$ cat config.mk
export PLATFORM = ihp-sg13g2
export DESIGN_NAME = cam_px_gen
export DESIGN_NICKNAME = d
export VERILOG_FILES = /design/src/rtl/cam_px_gen.sv
export SDC_FILE = /design/constraint.sdc
export NUM_CORES = 1
export LEC_CHECK = 0
export ABC_AREA = 1
export BUFFER_PORTS_ARGS = -buffer_cell sg13g2_buf_2
export CAP_MARGIN = 20
export CORE_ASPECT_RATIO = 1.2
export CORE_UTILIZATION = 45
export CTS_CLUSTER_SIZE = 7
export DETAILED_ROUTE_END_ITERATION = 7
export SLEW_MARGIN = 30
export SYNTH_ARGS = -nofsm -noshare
export SYNTH_HDL_FRONTEND = slang
export SYNTH_SLANG_ARGS = --single-unit
export TNS_END_PERCENT = 20
$ cat constraint.sdc
create_clock -name clk -period 1.8 [get_ports clk]
set_input_delay 0.09 -clock clk [delete_from_list [all_inputs] [get_ports clk]]
set_output_delay 0.09 -clock clk [all_outputs]
set_load 0.03 [all_outputs]
$ cat src/rtl/cam_px_gen.sv
// -----------------------------------------------------------------------------
// cam_px_gen
//
// OV7670-style pixel-stream transmitter. Generates CAM_pclk / CAM_href /
// CAM_vsync / CAM_px_data carrying a QQVGA-sized RGB444 test image, two bytes
// per pixel (byte0 = {4'h0,R}, byte1 = {G,B}). It stands in for the physical
// camera in front of the capture block (cam_read).
//
// Optional feature: define CAM_PX_GEN_FRAME_TAG_EN to build a 12-bit frame
// counter that replaces pixel (0,0) of every frame with the frame number.
//
// Ports:
//   clk          in   generator clock (CAM_xclk domain)
//   rst          in   asynchronous reset, active low
//   en           in   run request, sampled at frame boundaries
//   pattern_sel  in   0 bars, 1 gradient, 2 solid, 3 checker
//   solid_color  in   RGB444 value for pattern 2
//   CAM_pclk     out  pixel clock, clk/2, free running
//   CAM_href     out  line valid
//   CAM_vsync    out  frame sync, active high
//   CAM_px_data  out  byte stream, 8'h00 while href is low
//   busy         out  high from leaving IDLE until returning to IDLE
//   frame_done   out  one-clk pulse when a frame's front porch ends
// -----------------------------------------------------------------------------
module cam_px_gen #(
    parameter int CAM_SCREEN_X = 160,
    parameter int CAM_SCREEN_Y = 120,
    parameter int VSYNC_LINES  = 3,
    parameter int VBP_LINES    = 2,
    parameter int VFP_LINES    = 2,
    parameter int H_BLANK      = 32
) (
    input  logic        clk,
    input  logic        rst,
    input  logic        en,
    input  logic [1:0]  pattern_sel,
    input  logic [11:0] solid_color,
    output logic        CAM_pclk,
    output logic        CAM_href,
    output logic        CAM_vsync,
    output logic [7:0]  CAM_px_data,
    output logic        busy,
    output logic        frame_done
);

    // ------------------------------------------------------------------
    // Geometry
    // ------------------------------------------------------------------
    localparam int LINE_T = 2 * CAM_SCREEN_X + H_BLANK;
    localparam int ACT_T  = 2 * CAM_SCREEN_X;
    localparam int VS_T   = VSYNC_LINES * LINE_T;
    localparam int VBP_T  = VBP_LINES * LINE_T;
    localparam int VFP_T  = VFP_LINES * LINE_T;

    localparam int MAX_A  = (VS_T  > VBP_T)   ? VS_T  : VBP_T;
    localparam int MAX_B  = (VFP_T > ACT_T)   ? VFP_T : ACT_T;
    localparam int MAX_C  = (MAX_A > MAX_B)   ? MAX_A : MAX_B;
    localparam int MAX_T  = (MAX_C > H_BLANK) ? MAX_C : H_BLANK;
    localparam int CW     = $clog2(MAX_T + 1);

    // Gradient reads x[7:4] and y[6:3], so keep at least that many bits.
    localparam int XW     = ($clog2(CAM_SCREEN_X) < 8) ? 8 : $clog2(CAM_SCREEN_X);
    localparam int YW     = ($clog2(CAM_SCREEN_Y) < 7) ? 7 : $clog2(CAM_SCREEN_Y);

    localparam int BAR_W  = CAM_SCREEN_X / 8;
    localparam int BPW    = (BAR_W > 1) ? $clog2(BAR_W) : 1;

    localparam logic [CW-1:0]  VS_LAST  = CW'(VS_T - 1);
    localparam logic [CW-1:0]  VBP_LAST = CW'(VBP_T - 1);
    localparam logic [CW-1:0]  VFP_LAST = CW'(VFP_T - 1);
    localparam logic [CW-1:0]  ACT_LAST = CW'(ACT_T - 1);
    localparam logic [CW-1:0]  HBL_LAST = CW'(H_BLANK - 1);
    localparam logic [YW-1:0]  Y_LAST   = YW'(CAM_SCREEN_Y - 1);
    localparam logic [BPW-1:0] BAR_LAST = BPW'(BAR_W - 1);

    typedef enum logic [2:0] {
        S_IDLE,
        S_VSYNC,
        S_VBP,
        S_ACT,
        S_HBL,
        S_VFP
    } state_t;

    state_t          state;
    logic [CW-1:0]   cnt;        // ticks spent in the current state
    logic [XW-1:0]   x;          // pixel of the byte now on CAM_px_data
    logic [YW-1:0]   y;
    logic            phase;      // 0: byte0 on the bus, 1: byte1
    logic [2:0]      bar;        // x / BAR_W, tracked incrementally
    logic [BPW-1:0]  bar_pos;    // x % BAR_W
    logic [1:0]      pat_q;
    logic [11:0]     solid_q;
`ifdef CAM_PX_GEN_FRAME_TAG_EN
    logic [11:0]     frame_cnt;
`endif

    // The state machine advances on the clk edge where CAM_pclk falls, so
    // the registered outputs are mid-period at every pclk rising edge.
    logic tick;
    assign tick = CAM_pclk;

    // ------------------------------------------------------------------
    // Coordinates of the byte that goes on the bus at the next tick.
    // Outside ACT this is the first byte of the upcoming line, which is
    // only consumed when VBP or HBL hands over to ACT.
    // ------------------------------------------------------------------
    logic [XW-1:0]  nx;
    logic [YW-1:0]  ny;
    logic           nph;
    logic [2:0]     nbar;
    logic [BPW-1:0] nbar_pos;

    always_comb begin
        nx       = '0;
        ny       = '0;
        nph      = 1'b0;
        nbar     = '0;
        nbar_pos = '0;
        if (state == S_ACT) begin
            ny       = y;
            nph      = ~phase;
            nx       = x;
            nbar     = bar;
            nbar_pos = bar_pos;
            if (phase) begin
                nx = x + 1'b1;
                if (bar_pos == BAR_LAST) begin
                    nbar_pos = '0;
                    nbar     = bar + 3'd1;
                end else begin
                    nbar_pos = bar_pos + 1'b1;
                end
            end
        end else if (state == S_HBL) begin
            ny = y + 1'b1;
        end
    end

    // ------------------------------------------------------------------
    // Pattern generator
    // ------------------------------------------------------------------
    logic [11:0] color;
    logic [7:0]  next_byte;

    always_comb begin
        color = 12'h000;
        case (pat_q)
            2'd0:    color = {{4{nbar[2]}}, {4{nbar[1]}}, {4{nbar[0]}}};
            2'd1:    color = {nx[7:4], ny[6:3], nx[3:0]};
            2'd2:    color = solid_q;
            default: color = {12{nx[3] ^ ny[3]}};
        endcase
`ifdef CAM_PX_GEN_FRAME_TAG_EN
        if (nx == '0 && ny == '0)
            color = frame_cnt;
`endif
        next_byte = nph ? color[7:0] : {4'h0, color[11:8]};
    end

    // ------------------------------------------------------------------
    // Frame state machine with registered outputs
    // ------------------------------------------------------------------
    always_ff @(posedge clk or negedge rst) begin
        if (!rst) begin
            CAM_pclk    <= 1'b0;
            CAM_href    <= 1'b0;
            CAM_vsync   <= 1'b0;
            CAM_px_data <= 8'h00;
            busy        <= 1'b0;
            frame_done  <= 1'b0;
            state       <= S_IDLE;
            cnt         <= '0;
            x           <= '0;
            y           <= '0;
            phase       <= 1'b0;
            bar         <= '0;
            bar_pos     <= '0;
            pat_q       <= '0;
            solid_q     <= '0;
`ifdef CAM_PX_GEN_FRAME_TAG_EN
            frame_cnt   <= '0;
`endif
        end else begin
            CAM_pclk   <= ~CAM_pclk;
            frame_done <= 1'b0;     // held only for the tick's own clk
            if (tick) begin
                case (state)
                    S_IDLE: begin
                        if (en) begin
                            state     <= S_VSYNC;
                            cnt       <= '0;
                            CAM_vsync <= 1'b1;
                            busy      <= 1'b1;
                            pat_q     <= pattern_sel;
                            solid_q   <= solid_color;
                        end
                    end
                    S_VSYNC: begin
                        if (cnt == VS_LAST) begin
                            state     <= S_VBP;
                            cnt       <= '0;
                            CAM_vsync <= 1'b0;
                        end else begin
                            cnt <= cnt + 1'b1;
                        end
                    end
                    S_VBP: begin
                        if (cnt == VBP_LAST) begin
                            state       <= S_ACT;
                            cnt         <= '0;
                            CAM_href    <= 1'b1;
                            CAM_px_data <= next_byte;
                            x           <= nx;
                            y           <= ny;
                            phase       <= nph;
                            bar         <= nbar;
                            bar_pos     <= nbar_pos;
                        end else begin
                            cnt <= cnt + 1'b1;
                        end
                    end
                    S_ACT: begin
                        if (cnt == ACT_LAST) begin
                            state       <= S_HBL;
                            cnt         <= '0;
                            CAM_href    <= 1'b0;
                            CAM_px_data <= 8'h00;
                        end else begin
                            cnt         <= cnt + 1'b1;
                            CAM_px_data <= next_byte;
                            x           <= nx;
                            phase       <= nph;
                            bar         <= nbar;
                            bar_pos     <= nbar_pos;
                        end
                    end
                    S_HBL: begin
                        if (cnt == HBL_LAST) begin
                            cnt <= '0;
                            if (y == Y_LAST) begin
                                state <= S_VFP;
                            end else begin
                                state       <= S_ACT;
                                CAM_href    <= 1'b1;
                                CAM_px_data <= next_byte;
                                x           <= nx;
                                y           <= ny;
                                phase       <= nph;
                                bar         <= nbar;
                                bar_pos     <= nbar_pos;
                            end
                        end else begin
                            cnt <= cnt + 1'b1;
                        end
                    end
                    S_VFP: begin
                        if (cnt == VFP_LAST) begin
                            cnt        <= '0;
                            frame_done <= 1'b1;
`ifdef CAM_PX_GEN_FRAME_TAG_EN
                            frame_cnt  <= frame_cnt + 12'd1;
`endif
                            // Back-to-back frames skip IDLE; settings are
                            // re-latched here instead.
                            if (en) begin
                                state     <= S_VSYNC;
                                CAM_vsync <= 1'b1;
                                pat_q     <= pattern_sel;
                                solid_q   <= solid_color;
                            end else begin
                                state <= S_IDLE;
                                busy  <= 1'b0;
                            end
                        end else begin
                            cnt <= cnt + 1'b1;
                        end
                    end
                    default: state <= S_IDLE;
                endcase
            end
        end
    end

endmodule

==> After elaboration in Yosys (flattened, before gate mapping) <==
Cells that the tools add are included.
{ "word_totals": {"ff_bits": 65, "wordCells": 141, "input_bits": 17, "output_inout_bits": 13} }
{ "classes": {"n_addsub": 5, "bitwise": 3, "eq_ne": 22, "n_mux": 79, "n_reduce_logical": 17} }
{ "ops": {"columns": ["op", "n"], "rows": [
  ["$mux 8", 11],
  ["$mux 11", 5],
  ["$pmux 11 s5", 1],
  ["$pmux 8 s3", 2],
  ["$mux 3", 14],
  ["$pmux 12 s3", 1],
  ["$mux 5", 7],
  ["$mux 7", 5],
  ["$mux 12", 2],
  ["$pmux 12 s2", 1],
  ["$mux 1", 19],
  ["$pmux 3 s6", 1],
  ["$pmux 5 s3", 1],
  ["$reduce_and 5->1", 3],
  ["$ne 2x2->1 const B", 7],
  ["$pmux 7 s2", 1],
  ["$reduce_and 6->1", 2],
  ["$add 11x1->11 const B", 1],
  ["$eq 11x10->1 const B", 1],
  ["$eq 11x11->1 const B", 1],
  ["$eq 11x5->1 const B", 1],
  ["$eq 11x9->1 const B", 1],
  ["$pmux 1 s3", 3],
  ["$pmux 3 s3", 1],
  ["other kinds (26)", 34]
]} }

==> Depth between registers and ports, before layout <==
Gate-level depths: netlist of the first run.
{ "logic_depth": {"depth_word": 9, "ltp_mapped": 13, "depth_no_buf": 13} }

==> Least setup slack after synthesis of the first run <==
Ideal clock, no wire load.
{ "synth_timing": {"kind": "register -> register", "from": "register state[2]", "to": "register bar_pos[4]", "arrival_ns": 1.145, "required_ns": 1.673, "stages_incl_launch_ff": 12, "setup_ns": 0.127, "slack_ns": 0.529, "n_path_buf": 1, "period_less_slack_ns": 1.271, "cell_sequence": "dfrbpq_1 > inv_1 > nor3_2 > nand2_1 > o21ai_1 > nand2_1 > nor2_2 > nand2_2 > nor2_2 > buf_4 > nand3_1 > o21ai_1"} }
{ "synth_between": {"elab_chain_cells": 5, "elab_cells_between_ends": 15, "cone_classes": "eq/ne: 7; mux: 6; reduce/logical: 2"} }
{ "synth_rtl": {"columns": ["element", "line", "text"], "rows": [
  ["from (decl)", "85", "state_t state;"],
  ["from (signal assigned)", "172", "state <= S_IDLE;"],
  ["from (signal assigned)", "191", "state <= S_VSYNC;"],
  ["from (signal assigned)", "201", "state <= S_VBP;"],
  ["$eq 3x2->1", "120, 188", null],
  ["$mux 5", "120", "if (state == S_ACT) begin"],
  ["$mux 5", "241", "if (y == Y_LAST) begin"],
  ["$mux 5", "239", "if (cnt == HBL_LAST) begin"],
  ["$pmux 5 s3", "188", "case (state)"],
  ["to (signal assigned)", "218", "bar_pos <= nbar_pos;"],
  ["to (signal assigned)", "235", "bar_pos <= nbar_pos;"],
  ["to (signal assigned)", "251", "bar_pos <= nbar_pos;"],
  ["to (decl)", "91", "logic [BPW-1:0] bar_pos;"]
]} }
Several ways; a longest one is shown, not always the timed one. The select of a mux whose other input is x is not followed.
A chain may end at the register's enable or synchronous reset.

==> Worst setup path after layout of the first run <==
{ "layout_timing": {"from": "register state[2]", "to": "register CAM_px_data[4]"} }
{ "layout_between": {"elab_chain_cells": 9, "elab_cells_between_ends": 21, "cone_classes": "eq/ne: 6; mux: 12; bitwise: 1; reduce/logical: 2"} }
{ "layout_rtl": {"columns": ["element", "line", "text"], "rows": [
  ["$eq 3x3->1", "135, 188", null],
  ["$mux 7", "135", "end else if (state == S_HBL) begin"],
  ["$mux 7", "120", null],
  ["$xor 1x1->1", "152", "default: color = {12{nx[3] ^ ny[3]}};"],
  ["$pmux 12 s3", "148", "case (pat_q)"],
  ["$mux 8", "158", "next_byte = nph ? color[7:0] : {4'h0, color[11:8]};"],
  ["$mux 8", "241", null],
  ["$mux 8", "239", null],
  ["$pmux 8 s3", "188", null],
  ["to (signal assigned)", "213", "CAM_px_data <= next_byte;"],
  ["to (signal assigned)", "231", "CAM_px_data <= next_byte;"],
  ["to (signal assigned)", "246", "CAM_px_data <= next_byte;"],
  ["to (decl)", "41", "output logic [7:0] CAM_px_data,"]
]} }
Several ways; a longest one is shown, not always the timed one. The select of a mux whose other input is x is not followed.

==> impl_metrics.py, run 1 <==
metrics = {
    "logic_synthesis": {
        "synth_warnings": 1,
        "synth_ff_type": "dfrbpq_1",
        "synth_top_area_frac": 0.491,
        "syn_avg_cell_area_um2": 14.4,
        "synth_area_leaders": "dfrbpq_1 49%, nand2_1 12%, nor2_1 5.9%, mux2_1 5.0%, a21oi_1 4.8%",
        "syn_nets": 469,
        "ys_seq_area_frac": 0.491,
        "synth-seq-cells": 65,
        "synth_top_area_cell": "dfrbpq_1",
        "syn_inst": 452,
        "yosys.cell_types.count": 26,
        "netlist_area_um2": 6490,
    },
    "layout": {
        "fin_nets": 550,
        "final_common_cell": "nand2_1",
        "post-route-cell-area_um2": 7570,
        "drive_gt1_frac": 0.110,
        "layout.cells.most_common_list": "107 x nand2_1, 66 x inv_1, 65 x dfrbpq_1",
        "syn_to_final_growth_pct": 16.6,
        "fill_cells": 806,
        "n_antenna_cell": 0,
    },
    "sta": {
        "tns_ns": 0,
        "relSlewSlack": 0.883,
        "finalHoldViolations": 0,
        "finalWorstSetupSlack_ns": 0.185,
        "min_period_ns": 1.61,
        "min_period_over_period": 0.897,
        "drv_fanout": 1,
        "skew_ns": 0.00686,
        "drv_slew": 0,
        "setup_viol": 0,
        "fmax_ghz": 0.619,
        "rsz0062_at_grt": "no",
        "whs_ns": 0.292,
        "tightest_slew_ns": 0.294,
    },
    "die": {
        "placeableCoreArea_um2": 14000,
        "start_util": 0.463,
        "chipHeight_um": 167,
        "rows": 34,
        "die_area_um2": 24100,
        "die_x_um": 145,
        "tap_cells": 0,
        "ios": 30,
    },
    "route": {
        "routed_wirelength_mm": 11.6,
        "drt_iter0_drc": 164,
        "via_per_inst": 5.93,
        "dr.pass1.iters": 4,
        "route.vias.total": 3240,
        "drc": 0,
        "wl_per_cell_um": 21.2,
        "dr_wl_metal4_um": 412,
        "metal3WireLength_mm": 4.58,
        "final_antenna_net_count": 0,
        "wl_metal2_mm": 6.56,
    },
    "placed_design": {
        "hpwl_mm": 8.93,
        "pre_cts_ws_ns": 0.0853,
        "place_area_um2": 6830,
        "gp_congestion": 0.490,
        "numPortBuffers": 29,
    },
    "clocking": {
        "ctsHtreeMaxLevel": 4,
        "cts_root_buffer": "buf_4",
        "cts_made_buffers": 17,
        "cts.clk_slew.worst_paths_ns": 0.03,
        "cts_tree": "done",
        "clock_sinks": 65,
        "cts_setup_buffers": 0,
        "clockBufferDepth": 2,
        "insertion_delay_ns": 0.33,
    },
    "critical_path": {
        "crit_chain": "inv_1, nand3_1, inv_2, a22oi_1, inv_1, nand2_1, nand2_2, and2_1, nand2_1, nand2_1, nand2_1",
        "worstReg2RegStart": "state[2]",
        "crit_type": "reg2reg",
        "crit_start": "state[2]",
        "worstPathMaxFanout": 8,
        "startpoint_type": "flop",
        "critPathTopFamily": "simple AND/OR/NAND/NOR gates",
        "required_ns": 2.02,
        "slowest_delay_ns": 0.27,
        "critPathBufInv": 3,
        "critPathSlowestCell": "nand3_1",
        "crit_path_end_kind": "flop",
        "cpMostUsedCell": "nand2_1",
        "arrival_ns": 1.83,
    },
    "global_route": {
        "grt_start_max_net_pins": 17,
        "overflow": 0,
        "antenna_found_initial": 0,
        "grt.total_usage": 0.0694,
        "grt_pass1_wl_mm": 19.3,
        "grt_pass1_vias": 3219,
    },
    "outcome": {
        "violations": "fanout limit",
        "status": "finished, violations left",
    },
    "power_and_ir_drop": {
        "powerDensity_nw_per_um2": 729,
        "power.total_mw": 5.52,
        "leakagePower_nw": 439,
        "vdd_drop_max_mv": 11.1,
    },
    "flow_run": {
        "max_cap_violations": 0,
    },
    "min_path": {
        "hold_path.class": "reg2reg",
        "worstHoldStart": "CAM_href",
    },
}
## worst register-to-register path, delay by kind of cell (launching register included)
family          cells  stage delay (ns)
simple gates        7             0.72
flops               1             0.24
compound gates      1             0.18
buf+inv             3             0.39
## final cells by class
cell class | instances | area [um^2] | area share
Clock inverter | 15 | 81.6 | 0.0108
Multi-Input combinational cell | 323 | 2880 | 0.380
Clock buffer | 17 | 392 | 0.0518
Inverter | 52 | 285 | 0.0376
Sequential cell | 65 | 3180 | 0.421
Timing Repair Buffer | 74 | 746 | 0.0985
## cells by family after synthesis
family | after synthesis | share of synthesized area
and+or+nand+nor | 241 | 0.300
DFF | 65 | 0.491
buffers and inverters | 64 | 0.0654
AOI/OAI and AO/OA | 63 | 0.0911
muxes | 18 | 0.0503
xor gates and xnor gates | 1 | 0.00224
## final timing paths
path	end	slack (ns)	depth (start not counted)
worst min-delay path	CAM_href	0.29	2
worst max register to register	CAM_px_data[4]	0.19	11
worst min register to register	CAM_href	0.29	2
min in group asynchronous	solid_q[6]	0.35	2
max in group asynchronous	cnt[6]	0.92	4
worst max-delay path	CAM_px_data[4]	0.19	11
## where the power goes
group | internal [mW] | switching (mW)
logic | 0.631 | 0.993
clock network | 0.694 | 0.439
registers | 2.58 | 0.184
total | 3.90 | 1.62
## metal layers
metal,GRT usage,part of all wire,up-vias
Metal1,-,-,1713
Metal4,0,0.036,2
Metal3,0.0988,0.40,72
Metal2,0.190,0.57,1453
Metal5,0,0.0012,-
## sequential cells by signal, indices dropped and copies added (netlist names)
signal	flops
phase	1
solid_q	12
state	3
x	8
CAM_pclk	1
cnt	11
frame_done	1
busy	1
y	7
pat_q	2
CAM_px_data	8
bar	3
bar_pos	5
CAM_vsync	1
CAM_href	1
## what timing repair did
action                                  4_1_cts  5_1_grt
hold buffers                                 16        0
hold endpoints to repair                     18        0
resized for setup                             0        2
endpoints found under the setup margin        0        7
## per-stage QoR
| stage | cells | util |
|---|---|---|
| after floorplan | 452 | - |
| after global placement | 498 | 0.488 |
| after detailed placement | 498 | 0.488 |
| after CTS | 546 | 0.540 |
| after global routing | 546 | 0.540 |
| final | 546 | 0.540 |
## cells in the mapped netlist (5+ instances only)
| library cell | n |
|---|---|
| a21oi_1 | 34 |
| a22oi_1 | 7 |
| dfrbpq_1 | 65 |
| inv_1 | 52 |
| mux2_1 | 18 |
| nand2_1 | 107 |
| nand2b_1 | 5 |
| nand3_1 | 17 |
| nand4_1 | 6 |
| nor2_1 | 53 |
| nor2b_1 | 5 |
| nor3_1 | 31 |
| o21ai_1 | 20 |
Note: power is estimated with default switching activity, not from simulation.
==> run 2: changes to the inputs <==
CELL_PAD_IN_SITES_DETAIL_PLACEMENT = 1   (was unset)
CELL_PAD_IN_SITES_GLOBAL_PLACEMENT = 1   (was unset)
PLACE_DENSITY_LB_ADDON = 0.1   (was unset)
==> run 2 against run 1 <==
  * Non-clock buffer count is 4 higher
  * Register-to-register slack is essentially flat
  * Largest power group unchanged
  * Utilization rose by 0.30 points
  * Clock-buffer cell count did not move
  * Die area is the same
  * Critical path depth increased by 2
  * Sequential share of layout area shrank 0.23 points
  * Combinational power up 7%
  * Critical path type unchanged
  * Setup slack improved by 0.012 ns
  * The run still ends with fanout limit unresolved
  * Total power up 2.3%
==> impl_metrics.py, run 2 (synthesized netlist as in run 1, its figures left out) <==
metrics = {
    "route": {
        "wl_per_cell_um": 23.7,
        "drc": 0,
        "routed_wirelength_mm": 13.1,
        "route.vias.total": 3227,
        "dr_wl_metal4_um": 257,
        "metal3WireLength_mm": 4.78,
        "wl_metal2_mm": 8.02,
        "final_antenna_net_count": 0,
        "drt_iter0_drc": 112,
        "dr.pass1.iters": 4,
        "via_per_inst": 5.87,
    },
    "critical_path": {
        "crit_type": "reg2reg",
        "r2r-end": "x[5]",
        "worstPathMaxFanout": 8,
        "worstReg2RegStart": "cnt[0]",
        "r2r_cells": 13,
        "required_ns": 2.01,
        "crit_end": "x[5]",
        "arrival_ns": 1.81,
        "startpoint_type": "flop",
        "crit_start": "cnt[0]",
        "crit_path_end_kind": "flop",
        "r2r_setup_slack_ns": 0.20,
    },
    "die": {
        "die_x_um": 145,
        "rows": 34,
        "chipHeight_um": 167,
        "start_util": 0.463,
        "tap_cells": 0,
        "die_area_um2": 24100,
        "ios": 30,
        "placeableCoreArea_um2": 14000,
    },
    "sta": {
        "min_period_ns": 1.60,
        "rsz0062_at_grt": "no",
        "drv_slew": 0,
        "skew_ns": 0.00539,
        "relSlewSlack": 0.882,
        "whs_ns": 0.0197,
        "drv_fanout": 1,
        "tns_ns": 0,
        "min_period_over_period": 0.890,
        "finalWorstSetupSlack_ns": 0.197,
        "fmax_ghz": 0.624,
        "finalHoldViolations": 0,
        "tightest_slew_ns": 0.295,
        "setup_viol": 0,
    },
    "clocking": {
        "cts_tree": "done",
        "clockBufferDepth": 2,
        "cts.clk_slew.worst_paths_ns": 0.03,
        "insertion_delay_ns": 0.33,
        "ctsHtreeMaxLevel": 4,
        "cts_made_buffers": 17,
        "cts_root_buffer": "buf_4",
        "clock_sinks": 65,
    },
    "global_route": {
        "grt.total_usage": 0.0779,
        "grt_pass1_vias": 3443,
        "overflow": 0,
        "grt_start_max_net_pins": 17,
        "antenna_found_initial": 0,
        "grt_pass1_wl_mm": 21.6,
    },
    "outcome": {
        "status": "finished, violations left",
        "violations": "fanout limit",
    },
    "placed_design": {
        "numPortBuffers": 29,
        "pre_cts_ws_ns": 0.0966,
        "hpwl_mm": 10.0,
        "gp_congestion": 0.485,
        "dpl.cell_count": 498,
    },
    "layout": {
        "layout.cells.most_common_list": "107 x nand2_1, 66 x inv_1, 65 x dfrbpq_1",
        "top_register": "solid_q",
        "n_antenna_cell": 0,
        "fin_cells": 550,
        "final_common_cell": "nand2_1",
        "reg_top3": "solid_q (12), cnt (11)",
        "largest_reg_flops": 12,
        "fin_nets": 554,
        "syn_to_final_growth_pct": 17.3,
        "final_core_util": 0.543,
        "drive_gt1_frac": 0.120,
    },
    "power_and_ir_drop": {
        "vdd_drop_max_mv": 6.66,
        "powerDensity_nw_per_um2": 742,
        "leakagePower_nw": 383,
    },
    "min_path": {
        "hold_path.class": "in2reg",
    },
    "flow_run": {
        "max_cap_violations": 0,
    },
}
run 2: changes by cell type in the layout (fill, tap and decap cells not counted):
cell           before  now
dlygate4sd3_1      16   15
buf_2              31   35
buf_1              26   27
nor3_1             31   29
nor3_2              2    4
run 2: per-layer routing:
metal	vias up	global-route usage	part of all wire
Metal5	-	0	0
Metal2	1472	0.225	0.61
Metal4	0	0.000569	0.020
Metal3	38	0.102	0.37
Metal1	1717	-	-
run 2: critical path: stages, from the launching register on:
cell	delay [ns]
dfrbpq_1	0.19
nand2_2	0.09
nor3_2	0.10
nand2_1	0.09
nor2_1	0.13
nand2_2	0.12
nand2_1	0.07
nand2_1	0.07
nor2_2	0.10
nand2_2	0.11
buf_2	0.15
buf_2	0.13
nor2_1	0.08
a21oi_1	0.04
run 2: power by group:
group	switching, mW	internal [mW]	total [mW]
registers	0.196	2.58	2.77
clock network	0.449	0.694	1.14
logic	1.07	0.661	1.73
run 2: worst min-delay path by stage:
stage,from,end,slack [ns],cells past startpoint
after floorplan,rst,CAM_href,0.19,0
after global placement,pattern_sel[0],pat_q[0],0.27,3
after detailed placement,pattern_sel[0],pat_q[0],0.27,3
after CTS,en,CAM_vsync,0.001,3
after global routing,en,CAM_vsync,0.02,3
final,en,CAM_vsync,0.02,3
run 2: area by class of cell:
cell class                 count  area [um^2]
clock inverter                15         81.6
timing repair buffer          78          773
multi-input combinational    323         2890
inverter                      52          285
fill                         988         6390
clock buffer                  17          392
sequential                    65         3180
run 2: timing repair:
| item | CTS | global route |
|---|---|---|
| hold buffers | 15 | 0 |
| setup buffers | 0 | 5 |
| resized for setup | 0 | 6 |
| endpoints found under the setup margin | 0 | 10 |
| hold endpoints to repair | 17 | 0 |
run 2: metrics by stage:
step / power [mW] / cell area [um^2]
floorplan: 4.01 / 6490
global placement: 4.40 / 6830
detailed placement: 4.46 / 6830
CTS: 5.64 / 7550
global route: 6.00 / 7610
finish: 5.65 / 7610
==> run 3: changes to the inputs <==
==> constraint.sdc (replaced) <==
create_clock -name clk -period 1.8 [get_ports clk]
set_input_delay 0.36 -clock clk [delete_from_list [all_inputs] [get_ports clk]]
set_output_delay 0.36 -clock clk [all_outputs]
set_load 0.03 [all_outputs]
==> run 3 against run 2 <==
  * The run still ends with fanout limit unresolved
  * Maximum frequency shrank 0.52%
  * Clock-buffer cell count unchanged
  * Non-clock buffer count down 11
  * Register-to-register slack about the same
  * Final cell count decreased by 2.0%
  * Clock power about the same
  * Setup slack worse by 0.0083 ns
  * Critical path type unchanged
  * Clock skew fell by 0.00075 ns
  * Utilization shrank 1.7 points
  * Sequential share of layout area up 1.3 points
  * Global-route usage is 0.16 points lower
  * Final area shrank 3.1%
==> impl_metrics.py, run 3 (synthesized netlist as in run 1, its figures left out) <==
metrics = {
    "min_path": {
        "hold_path.class": "in2reg",
        "worstHoldStart": "pattern_sel[0]",
        "hold_end": "pat_q[0]",
        "min_path_cells": 3,
    },
    "critical_path": {
        "critPathBufInv": 4,
        "worstPathMaxFanout": 8,
        "arrival_ns": 1.83,
        "critPathSlowestCell": "dfrbpq_1",
        "cpMostUsedCell": "nand2_1",
        "r2r-end": "CAM_px_data[5]",
        "crit_type": "reg2reg",
        "critPathTopFamily": "simple AND/OR/NAND/NOR gates",
        "crit_chain": "inv_1, nor3_2, buf_2, inv_1, nor2_1, a22oi_1, inv_1, nand2_1, nand2_2, and2_1, nand2_1, nand2_1, nand2_1",
        "r2r_cells": 13,
        "slowest_delay_ns": 0.26,
        "required_ns": 2.01,
        "startpoint_type": "flop",
        "worstReg2RegStart": "state[2]",
        "r2r_setup_slack_ns": 0.19,
        "crit_path_end_kind": "flop",
    },
    "layout": {
        "top_register": "solid_q",
        "seqCellArea_um2": 3180,
        "n_antenna_cell": 0,
        "syn_to_final_growth_pct": 13.7,
        "layout.cells.most_common_list": "107 x nand2_1, 66 x inv_1, 65 x dfrbpq_1",
        "multi_input_area_um2": 2880,
        "drive_gt1_frac": 0.115,
        "final_common_cell": "nand2_1",
        "reg_top3": "solid_q (12), cnt (11)",
        "fill_cells": 1000,
        "largest_reg_flops": 12,
        "fin_nets": 543,
        "fin_cells": 539,
    },
    "sta": {
        "skew_ns": 0.00464,
        "fmax_ghz": 0.621,
        "relSlewSlack": 0.867,
        "tightest_slew_ns": 0.334,
        "drv_fanout": 1,
        "min_period_over_period": 0.895,
        "drv_slew": 0,
        "tns_ns": 0,
        "finalHoldViolations": 0,
        "min_period_ns": 1.61,
        "rsz0062_at_grt": "no",
        "setup_viol": 0,
        "finalWorstSetupSlack_ns": 0.189,
    },
    "global_route": {
        "antenna_found_initial": 0,
        "grt.total_usage": 0.0763,
        "overflow": 0,
        "grt_pass1_wl_mm": 20.9,
        "grt_pass1_vias": 3337,
        "grt_start_max_net_pins": 17,
    },
    "power_and_ir_drop": {
        "vdd_drop_max_mv": 9.58,
        "power_switching_mw": 1.71,
        "p_seq_frac": 0.494,
        "sw_frac_of_total": 0.304,
        "leakagePower_nw": 393,
        "power.total_mw": 5.63,
        "p_clk_frac": 0.202,
        "comb_power_share": 0.305,
        "power.internal_mw": 3.91,
        "powerDensity_nw_per_um2": 762,
    },
    "clocking": {
        "cts_root_buffer": "buf_4",
        "clock_sinks": 65,
        "cts_made_buffers": 17,
        "insertion_delay_ns": 0.33,
        "ctsHtreeMaxLevel": 4,
        "cts.clk_slew.worst_paths_ns": 0.03,
        "clockBufferDepth": 2,
        "cts_tree": "done",
    },
    "placed_design": {
        "pre_cts_ws_ns": 0.0931,
        "hpwl_mm": 10.4,
        "dpl.cell_count": 501,
        "gp_congestion": 0.481,
        "numPortBuffers": 29,
    },
    "route": {
        "final_antenna_net_count": 0,
        "dr.pass1.iters": 4,
        "drc": 0,
        "route.vias.total": 3175,
        "routed_wirelength_mm": 13.1,
        "drt_iter0_drc": 143,
        "wl_per_cell_um": 24.3,
        "via_per_inst": 5.89,
    },
    "outcome": {
        "violations": "fanout limit",
        "status": "finished, violations left",
    },
    "die": {
        "start_util": 0.463,
        "placeableCoreArea_um2": 14000,
        "die_area_um2": 24100,
        "die_x_um": 145,
        "tap_cells": 0,
        "rows": 34,
        "chipHeight_um": 167,
        "ios": 30,
    },
    "flow_run": {
        "max_cap_violations": 0,
    },
}
run 3: changes by cell type in the layout (fill, tap and decap cells not counted), sizes merged:
cell	change
dlygate4sd3	-15
buf	+4
run 3: power by group through the flow:
stage | sequential [mW] | clock (mW) | combinational (mW)
4_1_cts | 2.78 | 1.16 | 1.67
6_report | 2.78 | 1.13 | 1.71
2_1_floorplan | 2.77 | 0 | 1.24
5_1_grt | 2.82 | 1.22 | 1.93
3_5_place_dp | 2.80 | 0 | 1.66
3_3_place_gp | 2.78 | 0 | 1.61
run 3: tightest hold or removal path, stage by stage:
cell and delay, ns:
buf_2 0.05, nor2_1 0.03, a21oi_1 0.03
run 3: cell type report:
class	count	share of cell area
Clock inverter	15	0.0111
Inverter	52	0.0386
Timing Repair Buffer	67	0.0748
Sequential cell	65	0.432
Multi-Input combinational cell	323	0.391
Clock buffer	17	0.0531
run 3: what timing repair did:
action,4_1_cts,5_1_grt
hold buffers,0,0
endpoints found under the setup margin,0,11
setup buffers,0,6
endpoints found under the hold margin,0,0
gates resized for setup,0,5
run 3: worst max path at each step:
| stage | to | start | cells past startpoint | slack (ns) |
|---|---|---|---|---|
| after floorplan | cnt[10] | en | 11 | 0.46 |
| after global placement | x[4] | cnt[1] | 13 | 0.15 |
| after detailed placement | x[7] | cnt[1] | 13 | 0.09 |
| after CTS | x[7] | cnt[1] | 13 | 0.09 |
| after global routing | CAM_px_data[5] | state[2] | 13 | 0.02 |
| final | CAM_px_data[5] | state[2] | 13 | 0.19 |
run 3: metal layers:
layer	routed length [um]	track usage
Metal2	8110	0.218
Metal3	4790	0.101
Metal4	210	0.00133
Metal5	0	0
run 3: stage by stage:
stage | hold WS, ns | utilization | cell area [um^2]
CTS | 0.189 | 0.523 | 7320
floorplan | 0.266 | - | 6490
finish | 0.204 | 0.527 | 7380
global placement | 0.279 | 0.489 | 6850
global route | 0.175 | 0.527 | 7380
detailed placement | 0.282 | 0.489 | 6850
